--- src/rtl/reg_file_2r1w_if.sv ---
// reg_file_2r1w_if: write/read request and read response bundle for reg_file_2r1w.
interface reg_file_2r1w_if #(
    parameter int WIDTH = 13,
    parameter int DEPTH = 8
);
    localparam int ADDR_W = $clog2(DEPTH);

    logic              wr_en;
    logic [ADDR_W-1:0] wr_addr;
    logic [WIDTH-1:0]  wr_data;
    logic              rd_en;
    logic [ADDR_W-1:0] rd_addr_a;
    logic [ADDR_W-1:0] rd_addr_b;
    logic [WIDTH-1:0]  rd_data_a;
    logic [WIDTH-1:0]  rd_data_b;
    logic              rd_valid;

    modport master (
        output wr_en, wr_addr, wr_data, rd_en, rd_addr_a, rd_addr_b,
        input  rd_data_a, rd_data_b, rd_valid
    );

    modport slave (
        input  wr_en, wr_addr, wr_data, rd_en, rd_addr_a, rd_addr_b,
        output rd_data_a, rd_data_b, rd_valid
    );
endinterface

--- src/rtl/reg_file_2r1w.sv ---
// reg_file_2r1w: flop-based register file, one write port, two registered read ports.
// Define REG_FILE_2R1W_BYPASS_EN for write-first collisions; default build is read-first.
module reg_file_2r1w_rd #(
    parameter int WIDTH  = 13,
    parameter int DEPTH  = 8,
    parameter int ADDR_W = $clog2(DEPTH)
) (
    input  logic                        clk,
    input  logic                        rst,
    input  logic                        rd_en,
    input  logic [ADDR_W-1:0]           rd_addr,
    input  logic [DEPTH-1:0][WIDTH-1:0] mem,
    input  logic                        wr_ok,
    input  logic [ADDR_W-1:0]           wr_addr,
    input  logic [WIDTH-1:0]            wr_data,
    output logic [WIDTH-1:0]            rd_data
);
    logic             rd_ok;
    logic [WIDTH-1:0] sel;

    if (DEPTH == (1 << ADDR_W)) begin : g_full
        assign rd_ok = 1'b1;
    end else begin : g_part
        assign rd_ok = rd_addr < ADDR_W'(DEPTH);
    end

`ifdef REG_FILE_2R1W_BYPASS_EN
    // Write-first: a same-cycle write to this port's address wins over the stored word.
    always_comb begin
        sel = rd_ok ? mem[rd_addr] : '0;
        if (wr_ok && wr_addr == rd_addr) sel = wr_data;
    end
`else
    logic unused_wr;
    assign unused_wr = ^{wr_ok, wr_addr, wr_data};
    assign sel = rd_ok ? mem[rd_addr] : '0;
`endif

    always_ff @(posedge clk) begin
        if (rst)        rd_data <= '0;
        else if (rd_en) rd_data <= sel;
    end
endmodule

module reg_file_2r1w #(
    parameter int WIDTH = 13,
    parameter int DEPTH = 8
) (
    input logic           clk,
    input logic           rst,
    reg_file_2r1w_if.slave bus
);
    localparam int ADDR_W = $clog2(DEPTH);
    localparam int NUM_RD = 2;
    localparam int STAGES = 1;

    logic [DEPTH-1:0][WIDTH-1:0]    mem;
    logic                           wr_ok;
    logic [NUM_RD-1:0][ADDR_W-1:0]  rd_addr;
    logic [NUM_RD-1:0][WIDTH-1:0]   rd_data;
    logic [STAGES:0]                vld_pipe;

    // Out-of-range addresses only exist when DEPTH is not a power of two.
    if (DEPTH == (1 << ADDR_W)) begin : g_wr_full
        assign wr_ok = bus.wr_en;
    end else begin : g_wr_part
        assign wr_ok = bus.wr_en && (bus.wr_addr < ADDR_W'(DEPTH));
    end

    always_ff @(posedge clk) begin
        if (rst)        mem <= '0;
        else if (wr_ok) mem[bus.wr_addr] <= bus.wr_data;
    end

    assign vld_pipe[0] = bus.rd_en;
    always_ff @(posedge clk) begin
        if (rst) vld_pipe[STAGES:1] <= '0;
        else     vld_pipe[STAGES:1] <= vld_pipe[STAGES-1:0];
    end

    assign rd_addr = {bus.rd_addr_b, bus.rd_addr_a};

    for (genvar i = 0; i < NUM_RD; i++) begin : g_rd
        reg_file_2r1w_rd #(
            .WIDTH  (WIDTH),
            .DEPTH  (DEPTH),
            .ADDR_W (ADDR_W)
        ) u_rd (
            .clk     (clk),
            .rst     (rst),
            .rd_en   (bus.rd_en),
            .rd_addr (rd_addr[i]),
            .mem     (mem),
            .wr_ok   (wr_ok),
            .wr_addr (bus.wr_addr),
            .wr_data (bus.wr_data),
            .rd_data (rd_data[i])
        );
    end

    assign bus.rd_data_a = rd_data[0];
    assign bus.rd_data_b = rd_data[1];
    assign bus.rd_valid  = vld_pipe[STAGES];
endmodule
--- src/flat_wrapper.sv ---
// flat-port wrapper written by rule: the top's interface ports become plain ports
module reg_file_2r1w_flat 
#(
    parameter int WIDTH = 13,
    parameter int DEPTH = 8
)
  (clk, rst, bus_wr_en, bus_wr_addr, bus_wr_data, bus_rd_en, bus_rd_addr_a, bus_rd_addr_b, bus_rd_data_a, bus_rd_data_b, bus_rd_valid);
  reg_file_2r1w_if #(.WIDTH(WIDTH), .DEPTH(DEPTH)) bus_i ();
  input logic clk;
  input logic rst;
  input wire logic [$bits(bus_i.wr_en)-1:0] bus_wr_en;
  input wire logic [$bits(bus_i.wr_addr)-1:0] bus_wr_addr;
  input wire logic [$bits(bus_i.wr_data)-1:0] bus_wr_data;
  input wire logic [$bits(bus_i.rd_en)-1:0] bus_rd_en;
  input wire logic [$bits(bus_i.rd_addr_a)-1:0] bus_rd_addr_a;
  input wire logic [$bits(bus_i.rd_addr_b)-1:0] bus_rd_addr_b;
  output wire logic [$bits(bus_i.rd_data_a)-1:0] bus_rd_data_a;
  output wire logic [$bits(bus_i.rd_data_b)-1:0] bus_rd_data_b;
  output wire logic [$bits(bus_i.rd_valid)-1:0] bus_rd_valid;
  assign bus_i.wr_en = bus_wr_en;
  assign bus_i.wr_addr = bus_wr_addr;
  assign bus_i.wr_data = bus_wr_data;
  assign bus_i.rd_en = bus_rd_en;
  assign bus_i.rd_addr_a = bus_rd_addr_a;
  assign bus_i.rd_addr_b = bus_rd_addr_b;
  assign bus_rd_data_a = bus_i.rd_data_a;
  assign bus_rd_data_b = bus_i.rd_data_b;
  assign bus_rd_valid = bus_i.rd_valid;
  reg_file_2r1w #(.WIDTH(WIDTH), .DEPTH(DEPTH)) u_core (.clk(clk), .rst(rst), .bus(bus_i));
endmodule
--- config.mk ---
export PLATFORM = ihp-sg13g2
export DESIGN_NAME = reg_file_2r1w_flat
export DESIGN_NICKNAME = d
export VERILOG_FILES = /design/src/rtl/reg_file_2r1w_if.sv /design/src/rtl/reg_file_2r1w.sv /design/src/flat_wrapper.sv
export SDC_FILE = /design/constraint.sdc
export NUM_CORES = 1
export LEC_CHECK = 0
export CAP_MARGIN = 20
export CORE_UTILIZATION = 61
export DETAILED_ROUTE_END_ITERATION = 8
export DONT_BUFFER_PORTS = 1
export PLACE_DENSITY = 0.8
export SYNTH_ARGS = -nofsm -noshare
export SYNTH_HDL_FRONTEND = slang
export SYNTH_SLANG_ARGS = --single-unit
export TNS_END_PERCENT = 50
--- constraint.sdc ---
create_clock -name clk -period 1.6 [get_ports clk]
set_clock_uncertainty 0.1 [all_clocks]
set_input_delay 0.24 -clock clk [delete_from_list [all_inputs] [get_ports clk]]
set_output_delay 0.24 -clock clk [all_outputs]
set_load 0.05 [all_outputs]
### Word-level counts from Yosys, hierarchy flattened

Index checks and enable logic that the tools add are counted.

* register bits: 131
* input bits: 26
* output and inout bits: 27
* logic and storage cells: 23

* magnitude comparators: 4
* muxes and demuxes: 7
* reduce and logical (&&, ||, !) cells: 1

Operators with widths (number)
* $bwmux 104: 1
* $bmux 13 s3: 2
* $demux 13 s3: 1
* $mux 13: 3
* $lt 3x4->1 const B: 3
* $ge 3x1->1 const B: 1
* $logic_and 1x1->1: 1

### Longest topological paths before layout

Gate-level depths: netlist of run 1.

* depth in word-level cells: 5
* mapped depth: 7
* depth with buffers taken out: 4

### By module

A second synthesis of run 1 with hierarchy kept.

* cells, all modules: 734
* area, all modules: 14108.8 µm²

By module, submodules not included
* reg_file_2r1w: instances 1, cells an instance 378, area an instance 8553.1 µm²
* reg_file_2r1w_rd: instances 2, cells an instance 178, area an instance 2777.8 µm²

### Worst setup path before layout of run 1

OpenSTA, ideal clock, no wires.

* path type: input-to-reg
* start point: in bus_rd_addr_a[0]
* end point: reg u_core.g_rd[0].u_rd.rd_data[10]
* library setup time: 0.123 ns
* data arrival time: 0.792 ns
* slack: 0.585 ns
* stages: 4
* cell sequence: buf_4 -> buf_4 -> mux4_1 -> a21oi_2

* longest elaborated chain between the ends: 2

RTL lines
* from (decl): line flat_wrapper.sv:15 `input wire logic [$bits(bus_i.rd_addr_a)-1:0] bus_rd_addr_a;`
* $bmux 13 s3: line reg_file_2r1w.sv:36 `assign sel = rd_ok ? mem[rd_addr] : '0;`
* $mux 13 (implied by the code): line reg_file_2r1w.sv:36
* to (signal assigned): line reg_file_2r1w.sv:41 `else if (rd_en) rd_data <= sel;`
* to (decl): line reg_file_2r1w.sv:16 `output logic [WIDTH-1:0] rd_data`

Every way passes these cells. The select of a mux whose other input is x is not followed.
A chain may end at the register's enable or synchronous reset.

### Worst setup path after layout of run 1

* start point: in rst
* end point: reg u_core.mem[10] (netlist name)

RTL lines
* from (decl): line flat_wrapper.sv:10 `input logic rst;`
* to (signal, indexed assignment): line reg_file_2r1w.sv:72 `else if (wr_ok) mem[bus.wr_addr] <= bus.wr_data;`
* to (decl): line reg_file_2r1w.sv:57 `logic [DEPTH-1:0][WIDTH-1:0] mem;`

No word-level cell between the ends.

==> results.md, run 1 <==
- Setup TNS: 0 ns
- Final period util: 91.6%
- Minimum clock period: 1.47 ns
- First-pass DRT Iterations: 4
- Post-synthesis sequential area ratio: 43.3%
- Maximum vdd drop: 21000 uV
- Worst EP arrival: 1.60 ns
- CP required: 1.74 ns
- Starting density of the core: 63.0%
- Routed len/inst: 28.8 microns
- Vias per Instance: 6.12
- Startpoint Class: input pin
- Hold slack final: 0.00104 ns
- Static Leak: 524 nW
- Top cells by area, synth: dfrbpq_1, a21oi_2, nand2_1
- Global placement routability congestion: 0.456
- FF-to-FF setup slack: 0.34 ns
- TritonCTS clock tree: built
- Vias: 6543
- Hold Fails Final Rpt: 0
- Failing checks: max-fanout violations
- Inserted Clock Buffers: 49
- Worst Hold Class: input pin to flop
- Fraction of layout cells with a size suffix above 1: 20.5%
- #FFs+latches synth: 131
- Htree depth: 5
- Status: complete, but fails checks
- Initial antenna violation count: 0
- # diodes: 0
- Crit. End Element: flop
- MaxCap Viol Count: 0
- Vias in the first global route: 6580
- CP max FO: 67
- Pins Over Slew Limit: 0
- Synth top area share: 43.3%
- Avg Inst Size Synth: 17.6 sq um
- ANT nets after route: 0
- Worst skew pair latency: 0.38 ns
- IO Port Bufs: 0
- DRC viols: 0
- DP Area: 14300 sq um
- Slew margin rel.: 87.8%
- Number of max-fanout violations in the final report: 1
- Postcts setup bufs: 0
- HPWL Detailed: 18200 microns
- Die area: 36400 sq um
- Yosys Warn Count: 1
- Row cnt: 40
- GRT overflow: 0
- # IOs: 53
- Die height: 191 microns
- Final setup viols: 0
- Placeable Area: 23500 sq um
- Design Power: 0.00948 W
- # clock sinks: 131
- Measured slew at the worst slew-check pin: 0.307 ns
- P per Cell Area: 541 nW/um^2
- Dominant cell type by area after synthesis: dfrbpq_1
- First-pass GRT wire length: 46800 microns
- Fin nets: 1094
- Fmax: 0.682 GHz
- Routed WL: 30800 microns
- # Taps: 0
- Area Overhead vs Synth: 18.2%
- Critical setup path kind: input pin to flop
- First DRT Iteration DRCs: 486
- Max Buffers Root-to-Sink: 3
- Clk slew on worst S/H paths: 0.02 ns
- Post-Syn Area: 14800 sq um
- Design area: 17500 sq um
- Chip width: 191 microns
- GRT Overall Usage: 11.3%
- RSZ-0062 raised after global routing: false
- Yosys cell types: 21
- Filler Cells Inserted: 958
- Cells after Synth: 842
- Largest net degree at the start of global routing: 105
- Root Buffer: buf_8
final timing paths:
path                                     from                                      endpoint  cells after the start
setup / recovery                          rst                   u_core.mem[10]$_SDFFE_PP0P_                      6
hold / removal               bus_rd_addr_b[0]   u_core.g_rd[1].u_rd.rd_data[7]$_SDFFE_PP0P_                      2
setup reg to reg  u_core.mem[64]$_SDFFE_PP0P_  u_core.g_rd[0].u_rd.rd_data[12]$_SDFFE_PP0P_                      5
hold reg to reg   u_core.mem[87]$_SDFFE_PP0P_                   u_core.mem[87]$_SDFFE_PP0P_                      2
per-layer routing:
metal | share of wire, % | wire length, microns | vias to the layer above | global-route usage [%]
Metal3 | 47 | 14400 | 205 | 18.2
Metal4 | 3.8 | 1170 | 0 | 0.0733
Metal2 | 50 | 15300 | 3060 | 27.7
Metal1 | - | - | 3278 | -
Metal5 | 0 | 0 | - | 0
kinds of logic (layout without fill, tap and decap cells):
group / after synthesis / count (layout) / synth area share, %
AO/OA/AOI/OAI: 260 / 260 / 19.0
AND/OR/NAND/NOR: 336 / 336 / 19.9
buffers and inverters: 88 / 185 / 11.0
flip-flops: 131 / 131 / 43.3
multiplexers: 26 / 26 / 6.68
other: 1 / 131 / 0.0490
cells in the mapped netlist:
| master | count |
|---|---|
| buf_2 | 11 |
| buf_1 | 14 |
| buf_8 | 33 |
| buf_4 | 22 |
| nand2_2 | 43 |
| o21ai_1 | 130 |
| and2_1 | 1 |
| a21oi_1 | 45 |
| a21oi_2 | 85 |
| buf_16 | 7 |
| tiehi | 1 |
| dfrbpq_1 | 131 |
| nor2b_1 | 1 |
| or2_1 | 5 |
| nor2_2 | 7 |
| inv_4 | 1 |
| nand2b_2 | 21 |
| nand2_1 | 168 |
| mux4_1 | 26 |
| nand2b_1 | 88 |
| nor2b_2 | 2 |
power by group:
group          switching [W]  internal, W
clock network        0.00124      0.00297
registers           0.000123      0.00456
logic               0.000312     0.000275
critical path, cell delays in order:
cell and delay (ns):
dlygate4sd3_1 0.37, buf_1 0.20, buf_1 0.27, buf_1 0.24, buf_2 0.21, a21oi_1 0.06
per-stage QoR:
stage / util, % / worst slack [ns] / instances
floorplan: - / 0.585 / 972
global placement: 60.9 / 0.418 / 905
detailed placement: 60.9 / 0.404 / 905
CTS: 73.7 / 0.0120 / 1049
global route: 74.5 / 0.0500 / 1069
finish: 74.5 / 0.134 / 1069
layout make-up:
class,count,area (sq um),area share [%]
Multi-Input combinational cell,622,6770,38.6
Sequential cell,131,6420,36.6
Timing Repair Buffer,132,1850,10.6
Clock buffer,49,1500,8.59
Tie cell,131,951,5.43
Clock inverter,3,16.3,0.0932
Inverter,1,10.9,0.0622
timing repair:
action,CTS,global route
endpoints found under the hold margin,131,8
hold buffers,92,4
gates resized for setup,0,1
setup endpoints to repair,0,7
cell usage in the layout, fill, tap and decap left out:
cell type | synthesis | final
buf_1 | 14 | 25
nand2b_2 | 21 | 21
nor2b_2 | 2 | 2
tiehi | 1 | 131
mux4_1 | 26 | 26
buf_16 | 7 | 16
dfrbpq_1 | 131 | 131
nand2_1 | 168 | 168
dlygate4sd3_1 | 0 | 96
nand2_2 | 43 | 43
nor2b_1 | 1 | 1
inv_1 | 0 | 3
a21oi_1 | 45 | 45
buf_8 | 33 | 33
nand2b_1 | 88 | 88
o21ai_1 | 130 | 130
and2_1 | 1 | 1
nor2_2 | 7 | 7
or2_1 | 5 | 5
buf_2 | 11 | 11
inv_4 | 1 | 1
a21oi_2 | 85 | 85
registers in the layout, indices dropped and copies added, names as in the netlist:
register	count
u_core.bus.rd_valid	1
u_core.g_rd.u_rd.rd_data	26
u_core.mem	104
Power figures use the tool's default switching activity.
==> inputs of run 2 (changes only) <==
==> constraint.sdc (replaced) <==
create_clock -name clk -period 1.6 [get_ports clk]
set_clock_uncertainty 0.1 [all_clocks]
set_input_delay 0.16 -clock clk [delete_from_list [all_inputs] [get_ports clk]]
set_output_delay 0.16 -clock clk [all_outputs]
set_load 0.01 [all_outputs]
==> results.md, run 2 (synthesized netlist as in run 1, its figures left out) <==
- Area Overhead vs Synth: 19.5%
- Fraction of layout cells with a size suffix above 1: 20.0% (-0.47 points)
- TritonCTS clock tree: built
- First DRT Iteration DRCs: 465 (-4.3%)
- GRT Overall Usage: 11.0% (-0.24 points)
- WP buf/inv: 3 (-2)
- Vias per Instance: 6.11 (about the same)
- Initial antenna violation count: 0 (unchanged)
- Critical Path End: u_core.mem[27]$_SDFFE_PP0P_
- HPWL Detailed: 18200 microns (+0.17%)
- Vias: 6659 (+1.8%)
- Global placement routability congestion: 0.456 (about the same)
- Fin nets: 1114 (+1.8%)
- FF-to-FF setup slack: 0.34 ns (about the same)
- ANT nets after route: 0 (unchanged)
- Reg with most FFs: u_core.mem
- MaxCap Viol Count: 0 (unchanged)
- Die height: 191 microns (unchanged)
- Number of max-fanout violations in the final report: 1 (unchanged)
- # diodes: 0 (unchanged)
- Seq. cell area: 6420 sq um (unchanged)
- Starting density of the core: 63.0% (unchanged)
- Clk slew on worst S/H paths: 0.03 ns (about the same)
- Largest net degree at the start of global routing: 105 (unchanged)
- Commonest cells after routing, fill and taps aside: nand2_1, dfrbpq_1, tiehi
- CP max FO: 6 (-91%)
- # clock sinks: 131 (unchanged)
- First-pass DRT Iterations: 5 (+1)
- Reg2reg end: u_core.g_rd[0].u_rd.rd_data[0]$_SDFFE_PP0P_
- CP max-delay cell: dlygate4sd3_1
- Htree depth: 5 (unchanged)
- # IOs: 53 (unchanged)
- Most common cell on crit path: dlygate4sd3_1
- Fmax: 0.610 GHz (-11%)
- Filler Cells Inserted: 905 (-5.5%)
- Failing checks: max-fanout violations, negative setup slack
- Crit. Startpoint: bus_wr_addr[2]
- DRC viols: 0 (unchanged)
- First-pass GRT wire length: 45900 microns (-2.1%)
- Fin util: 75.3% (+0.83 points)
- Routed len/inst: 28.1 microns (-2.5%)
- Root Buffer: buf_8
- Pins Over Slew Limit: 0 (unchanged)
- Status: complete, but fails checks
- Worst path cell trace: nand2b_2 -> dlygate4sd3_1 -> nor2_2 -> nand2_1 -> dlygate4sd3_1 -> a21oi_1 -> dlygate4sd3_1
- Reg-to-reg critical path startpoint: u_core.mem[65]$_SDFFE_PP0P_
- CP delay by family, top: buffers and inverters
- Hold slack final: 0.0429 ns (+0.0419 ns)
- P per Cell Area: 533 nW/um^2 (-1.6%)
- Worst EP arrival: 1.79 ns (+0.19 ns)
- CP required: 1.75 ns (about the same)
- Worst path depth: 7 (+1)
- Max reg flops: 104 (unchanged)
- R2R depth: 5 (unchanged)
- Worst skew pair latency: 0.37 ns (about the same)
- Static Leak: 521 nW (-0.53%)
- Inserted Clock Buffers: 49 (unchanged)
- Minimum clock period: 1.64 ns (+0.174 ns)
- Worst setup margin: -0.0400 ns (-0.174 ns)
- Final setup viols: 3 (+3)
- Measured slew at the worst slew-check pin: 0.373 ns (+0.0657 ns)
- Vias in the first global route: 6580 (unchanged)
- Slew margin rel.: 85.1% (-2.6 points)
- Largest stage delay, worst path: 0.43 ns (+0.06 ns)
- Placeable Area: 23500 sq um (unchanged)
- Critical setup path kind: input pin to flop
- Max Buffers Root-to-Sink: 3 (unchanged)
- Maximum vdd drop: 17700 uV (-16%)
- IO Port Bufs: 0 (unchanged)
- RSZ-0062 raised after global routing: true
- Startpoint Class: input pin
- # Taps: 0 (unchanged)
- Hold wc startpoint: bus_wr_addr[1]
- Crit. End Element: flop
- Design Power: 0.00943 W (-0.45%)
- Die area: 36400 sq um (unchanged)
- GRT overflow: 0 (unchanged)
- Hold Fails Final Rpt: 0 (unchanged)
- Commonest non-fill, non-tap cell in the layout: nand2_1
- Routed WL: 30600 microns (-0.63%)
- Worst Hold Class: input pin to flop
- Row cnt: 40 (unchanged)
- Area of the multi-input gates: 6770 sq um (unchanged)
- Final period util: 102% (+11 points)
- Chip width: 191 microns (unchanged)
## run 2: cell count changes in the layout (fill, tap and decap cells not counted), sizes merged
| cell | change |
|---|---|
| dlygate4sd2 | +1 |
| buf | +14 |
| dlygate4sd3 | +5 |
## run 2: metal layers
layer   global-route usage, %  up-vias  wire length (microns)
Metal1                      -     3335                      -
Metal2                   26.5     3090                  14900
Metal3                   18.2      230                  14200
Metal4                  0.171        4                   1390
Metal5                      0        -                     49
## run 2: worst min-delay path by stage
| stage | endpoint | cells after the start | slack, ns |
|---|---|---|---|
| 6_report | u_core.mem[79]$_SDFFE_PP0P_ | 4 | 0.04 |
| 4_1_cts | u_core.mem[0]$_SDFFE_PP0P_ | 4 | 0.005 |
| 3_3_place_gp | u_core.g_rd[1].u_rd.rd_data[0]$_SDFFE_PP0P_ | 1 | 0.15 |
| 2_1_floorplan | u_core.mem[64]$_SDFFE_PP0P_ | 2 | 0.18 |
| 5_1_grt | u_core.mem[79]$_SDFFE_PP0P_ | 4 | 0.04 |
| 3_5_place_dp | u_core.g_rd[0].u_rd.rd_data[1]$_SDFFE_PP0P_ | 1 | 0.15 |
## run 2: what timing repair did
action	CTS	global route
hold endpoints to repair	131	0
endpoints found under the setup margin	0	4
hold buffers	102	0
setup buffers	0	6
gates resized for setup	0	1
## run 2: where the power goes
| group | internal, W | total, W | switching [W] |
|---|---|---|---|
| Combinational | 0.000285 | 0.000609 | 0.000324 |
| Clock | 0.00296 | 0.00421 | 0.00124 |
| Sequential | 0.00456 | 0.00462 | 0.0000581 |
| Total | 0.00781 | 0.00943 | 0.00162 |
## run 2: through the flow
step,TNS (ns),instance area (sq um),worst slack (ns),instances
2_1_floorplan,0,15800,0.665,972
3_3_place_gp,0,14300,0.498,904
3_5_place_dp,0,14300,0.465,904
4_1_cts,0,17500,0.00615,1058
5_1_grt,-0.0806,17700,-0.0473,1089
6_report,-0.0540,17700,-0.0400,1089
## run 2: layout make-up
cell class,count,share of cell area (%)
Timing Repair Buffer,152,11.5
Inverter,1,0.0615
Clock buffer,49,8.49
Tie cell,131,5.37
Sequential cell,131,36.2
Multi-Input combinational cell,622,38.2
Clock inverter,3,0.0922
## run 2: worst register-to-register path, delay by kind of cell, from the launching register on
kind | cells | stage delay (ns)
AO/OA/AOI/OAI | 2 | 0.12
AND/OR/NAND/NOR | 1 | 0.09
buffers and inverters | 1 | 0.41
flip-flops | 1 | 0.21
multiplexers | 1 | 0.20
==> inputs of run 3 (changes only) <==
--- a/config.mk
+++ b/config.mk
@@ -6,10 +6,10 @@
 export NUM_CORES = 1
 export LEC_CHECK = 0
 export CAP_MARGIN = 20
-export CORE_UTILIZATION = 61
+export CORE_UTILIZATION = 29
 export DETAILED_ROUTE_END_ITERATION = 8
 export DONT_BUFFER_PORTS = 1
-export PLACE_DENSITY = 0.8
+export PLACE_DENSITY = 0.44
 export SYNTH_ARGS = -nofsm -noshare
 export SYNTH_HDL_FRONTEND = slang
 export SYNTH_SLANG_ARGS = --single-unit
==> constraint.sdc (replaced) <==
create_clock -name clk -period 1.6 [get_ports clk]
set_clock_uncertainty 0.1 [all_clocks]
set_input_delay 0.08 -clock clk [delete_from_list [all_inputs] [get_ports clk]]
set_output_delay 0.08 -clock clk [all_outputs]
set_load 0.01 [all_outputs]
==> results.md, run 3 (synthesized netlist as in run 1, its figures left out) <==
- Status: complete, but fails checks
- Failing checks: negative hold slack, max-fanout violations, negative setup slack
- Worst EP arrival: 1.78 ns (about the same)
- Starting density of the core: 29.5% (-34 points)
- # diodes: 0 (unchanged)
- Pins Over Slew Limit: 0 (unchanged)
- HPWL Detailed: 21000 microns (+15%)
- P per Cell Area: 537 nW/um^2 (+0.74%)
- Global placement routability congestion: 0.450 (-1.4%)
- Area Overhead vs Synth: 18.8%
- IO Port Bufs: 0 (unchanged)
- Measured slew at the worst slew-check pin: 0.447 ns (+0.0747 ns)
- Fmax: 0.614 GHz (+0.67%)
- Die area: 68200 sq um (+87%)
- DP Area: 14300 sq um (about the same)
- Worst Hold Class: input pin to flop
- Largest net degree at the start of global routing: 105 (unchanged)
- Static Leak: 2140 nW (+310%)
- CP max FO: 6 (unchanged)
- Commonest non-fill, non-tap cell in the layout: nand2_1
- Final period util: 102% (-0.68 points)
- Clk pwr share: 44.6% (about the same)
- CP max-delay cell: dlygate4sd3_1
- TritonCTS clock tree: built
- Fin util: 35.0% (-40 points)
- Design Power: 0.00944 W (about the same)
- Chip width: 261 microns (+37%)
- Startpoint Class: input pin
- Routed len/inst: 31.2 microns (+11%)
- First DRT Iteration DRCs: 246 (-47%)
- ANT nets after route: 0 (unchanged)
- Crit. End Element: flop
- First-pass GRT wire length: 48300 microns (+5.2%)
- # clock sinks: 131 (unchanged)
- Psw: 0.00164 W (+0.85%)
- Row cnt: 59 (+48%)
- Commonest cells after routing, fill and taps aside: nand2_1, dfrbpq_1, tiehi
- Post-CTS Hold Buffers: 95 (-6.9%)
- Largest stage delay, worst path: 0.40 ns (-0.03 ns)
- Hold Fails Final Rpt: 6 (+6)
- Slew margin rel.: 82.2% (-3.0 points)
- Worst skew pair latency: 0.37 ns (about the same)
- Die height: 261 microns (+37%)
- MaxCap Viol Count: 0 (unchanged)
- Fraction of layout cells with a size suffix above 1: 19.9% (-0.17 points)
- Inserted Clock Buffers: 49 (unchanged)
- Design area: 17600 sq um (-0.64%)
- # Taps: 0 (unchanged)
- Max reg flops: 104 (unchanged)
- Initial antenna violation count: 0 (unchanged)
- Worst path cell trace: dlygate4sd3_1 -> nor2_2 -> nor2b_2 -> nand2_2 -> dlygate4sd3_1 -> a21oi_2 -> dlygate4sd3_1
- DRC viols: 0 (unchanged)
- Switch share: 17.3% (+0.13 points)
- WP buf/inv: 3 (unchanged)
- Vias in the first global route: 6372 (-3.2%)
- Fin nets: 1108 (-0.54%)
- Hold slack final: -0.0667 ns (-0.110 ns)
- CP delay by family, top: buffers and inverters
- First-pass DRT Iterations: 4 (-1)
- Comb pwr share: 6.5% (about the same)
- CP required: 1.75 ns (about the same)
- GRT Overall Usage: 6.37% (-4.7 points)
- Internal cell power: 0.00780 W (about the same)
- Most common cell on crit path: dlygate4sd3_1
- RSZ-0062 raised after global routing: true
- Final setup viols: 1 (-2)
- Root Buffer: buf_8
- Max Buffers Root-to-Sink: 3 (unchanged)
- Maximum vdd drop: 7260 uV (-59%)
- Placeable Area: 50300 sq um (+110%)
- Htree depth: 5 (unchanged)
- Critical setup path kind: input pin to flop
- Minimum clock period: 1.63 ns (-0.0109 ns)
- GRT overflow: 0 (unchanged)
- # IOs: 53 (unchanged)
- Vias per Instance: 5.69 (-6.9%)
- Worst setup margin: -0.0291 ns (+0.0109 ns)
- Routed WL: 33800 microns (+10%)
- Seq pwr share: 48.9% (about the same)
- Vias: 6163 (-7.4%)
- Reg with most FFs: u_core.mem
- Number of max-fanout violations in the final report: 1 (unchanged)
- Clk slew on worst S/H paths: 0.03 ns (about the same)
-- run 3: final cells by class --
type                            count  area (sq um)
Fill cell                        3296         32700
Multi-Input combinational cell    622          6770
Sequential cell                   131          6420
Timing Repair Buffer              146          1930
Clock buffer                       49          1500
Tie cell                          131           951
Clock inverter                      3          16.3
Inverter                            1          10.9
-- run 3: what timing repair did --
| action | CTS | global route |
|---|---|---|
| endpoints found under the hold margin | 131 | 1 |
| resized for setup | 0 | 1 |
| endpoints found under the setup margin | 0 | 6 |
| setup buffers | 0 | 6 |
-- run 3: path summary, 6_finish.rpt --
kind	start	end	slack, ns	cells after the start
min reg2reg	u_core.mem[58]$_SDFFE_PP0P_	u_core.mem[58]$_SDFFE_PP0P_	0.20	2
min	rst	u_core.mem[80]$_SDFFE_PP0P_	-0.07	2
max reg2reg	u_core.mem[0]$_SDFFE_PP0P_	u_core.g_rd[1].u_rd.rd_data[0]$_SDFFE_PP0P_	0.35	4
max	bus_wr_addr[2]	u_core.mem[16]$_SDFFE_PP0P_	-0.03	7
-- run 3: routing by layer --
metal / wire (microns) / GRT usage [%] / up-vias
Metal4: 737 / 0.0253 / 0
Metal5: 0 / 0 / -
Metal1: - / - / 3310
Metal3: 16800 / 11.6 / 60
Metal2: 16200 / 14.0 / 2793
-- run 3: metrics by stage --
stage / std cells / worst slack, ns / TNS, ns / hold slack (ns)
global placement: 905 / 0.495 / 0 / 0.0839
global route: 1083 / -0.0675 / -0.139 / -0.00555
CTS: 1052 / 0.000319 / 0 / 0.0123
finish: 1083 / -0.0291 / -0.0291 / -0.0667
floorplan: 972 / 0.745 / 0 / 0.147
detailed placement: 905 / 0.492 / 0 / 0.0808
-- run 3: power by group through the flow --
| stage | sequential (W) | clock, W | combinational, W |
|---|---|---|---|
| 5_1_grt | 0.00462 | 0.00443 | 0.000679 |
| 3_3_place_gp | 0.00465 | 0 | 0.000409 |
| 2_1_floorplan | 0.00463 | 0 | 0.000557 |
| 4_1_cts | 0.00462 | 0.00426 | 0.000599 |
| 6_report | 0.00462 | 0.00422 | 0.000611 |
| 3_5_place_dp | 0.00465 | 0 | 0.000410 |
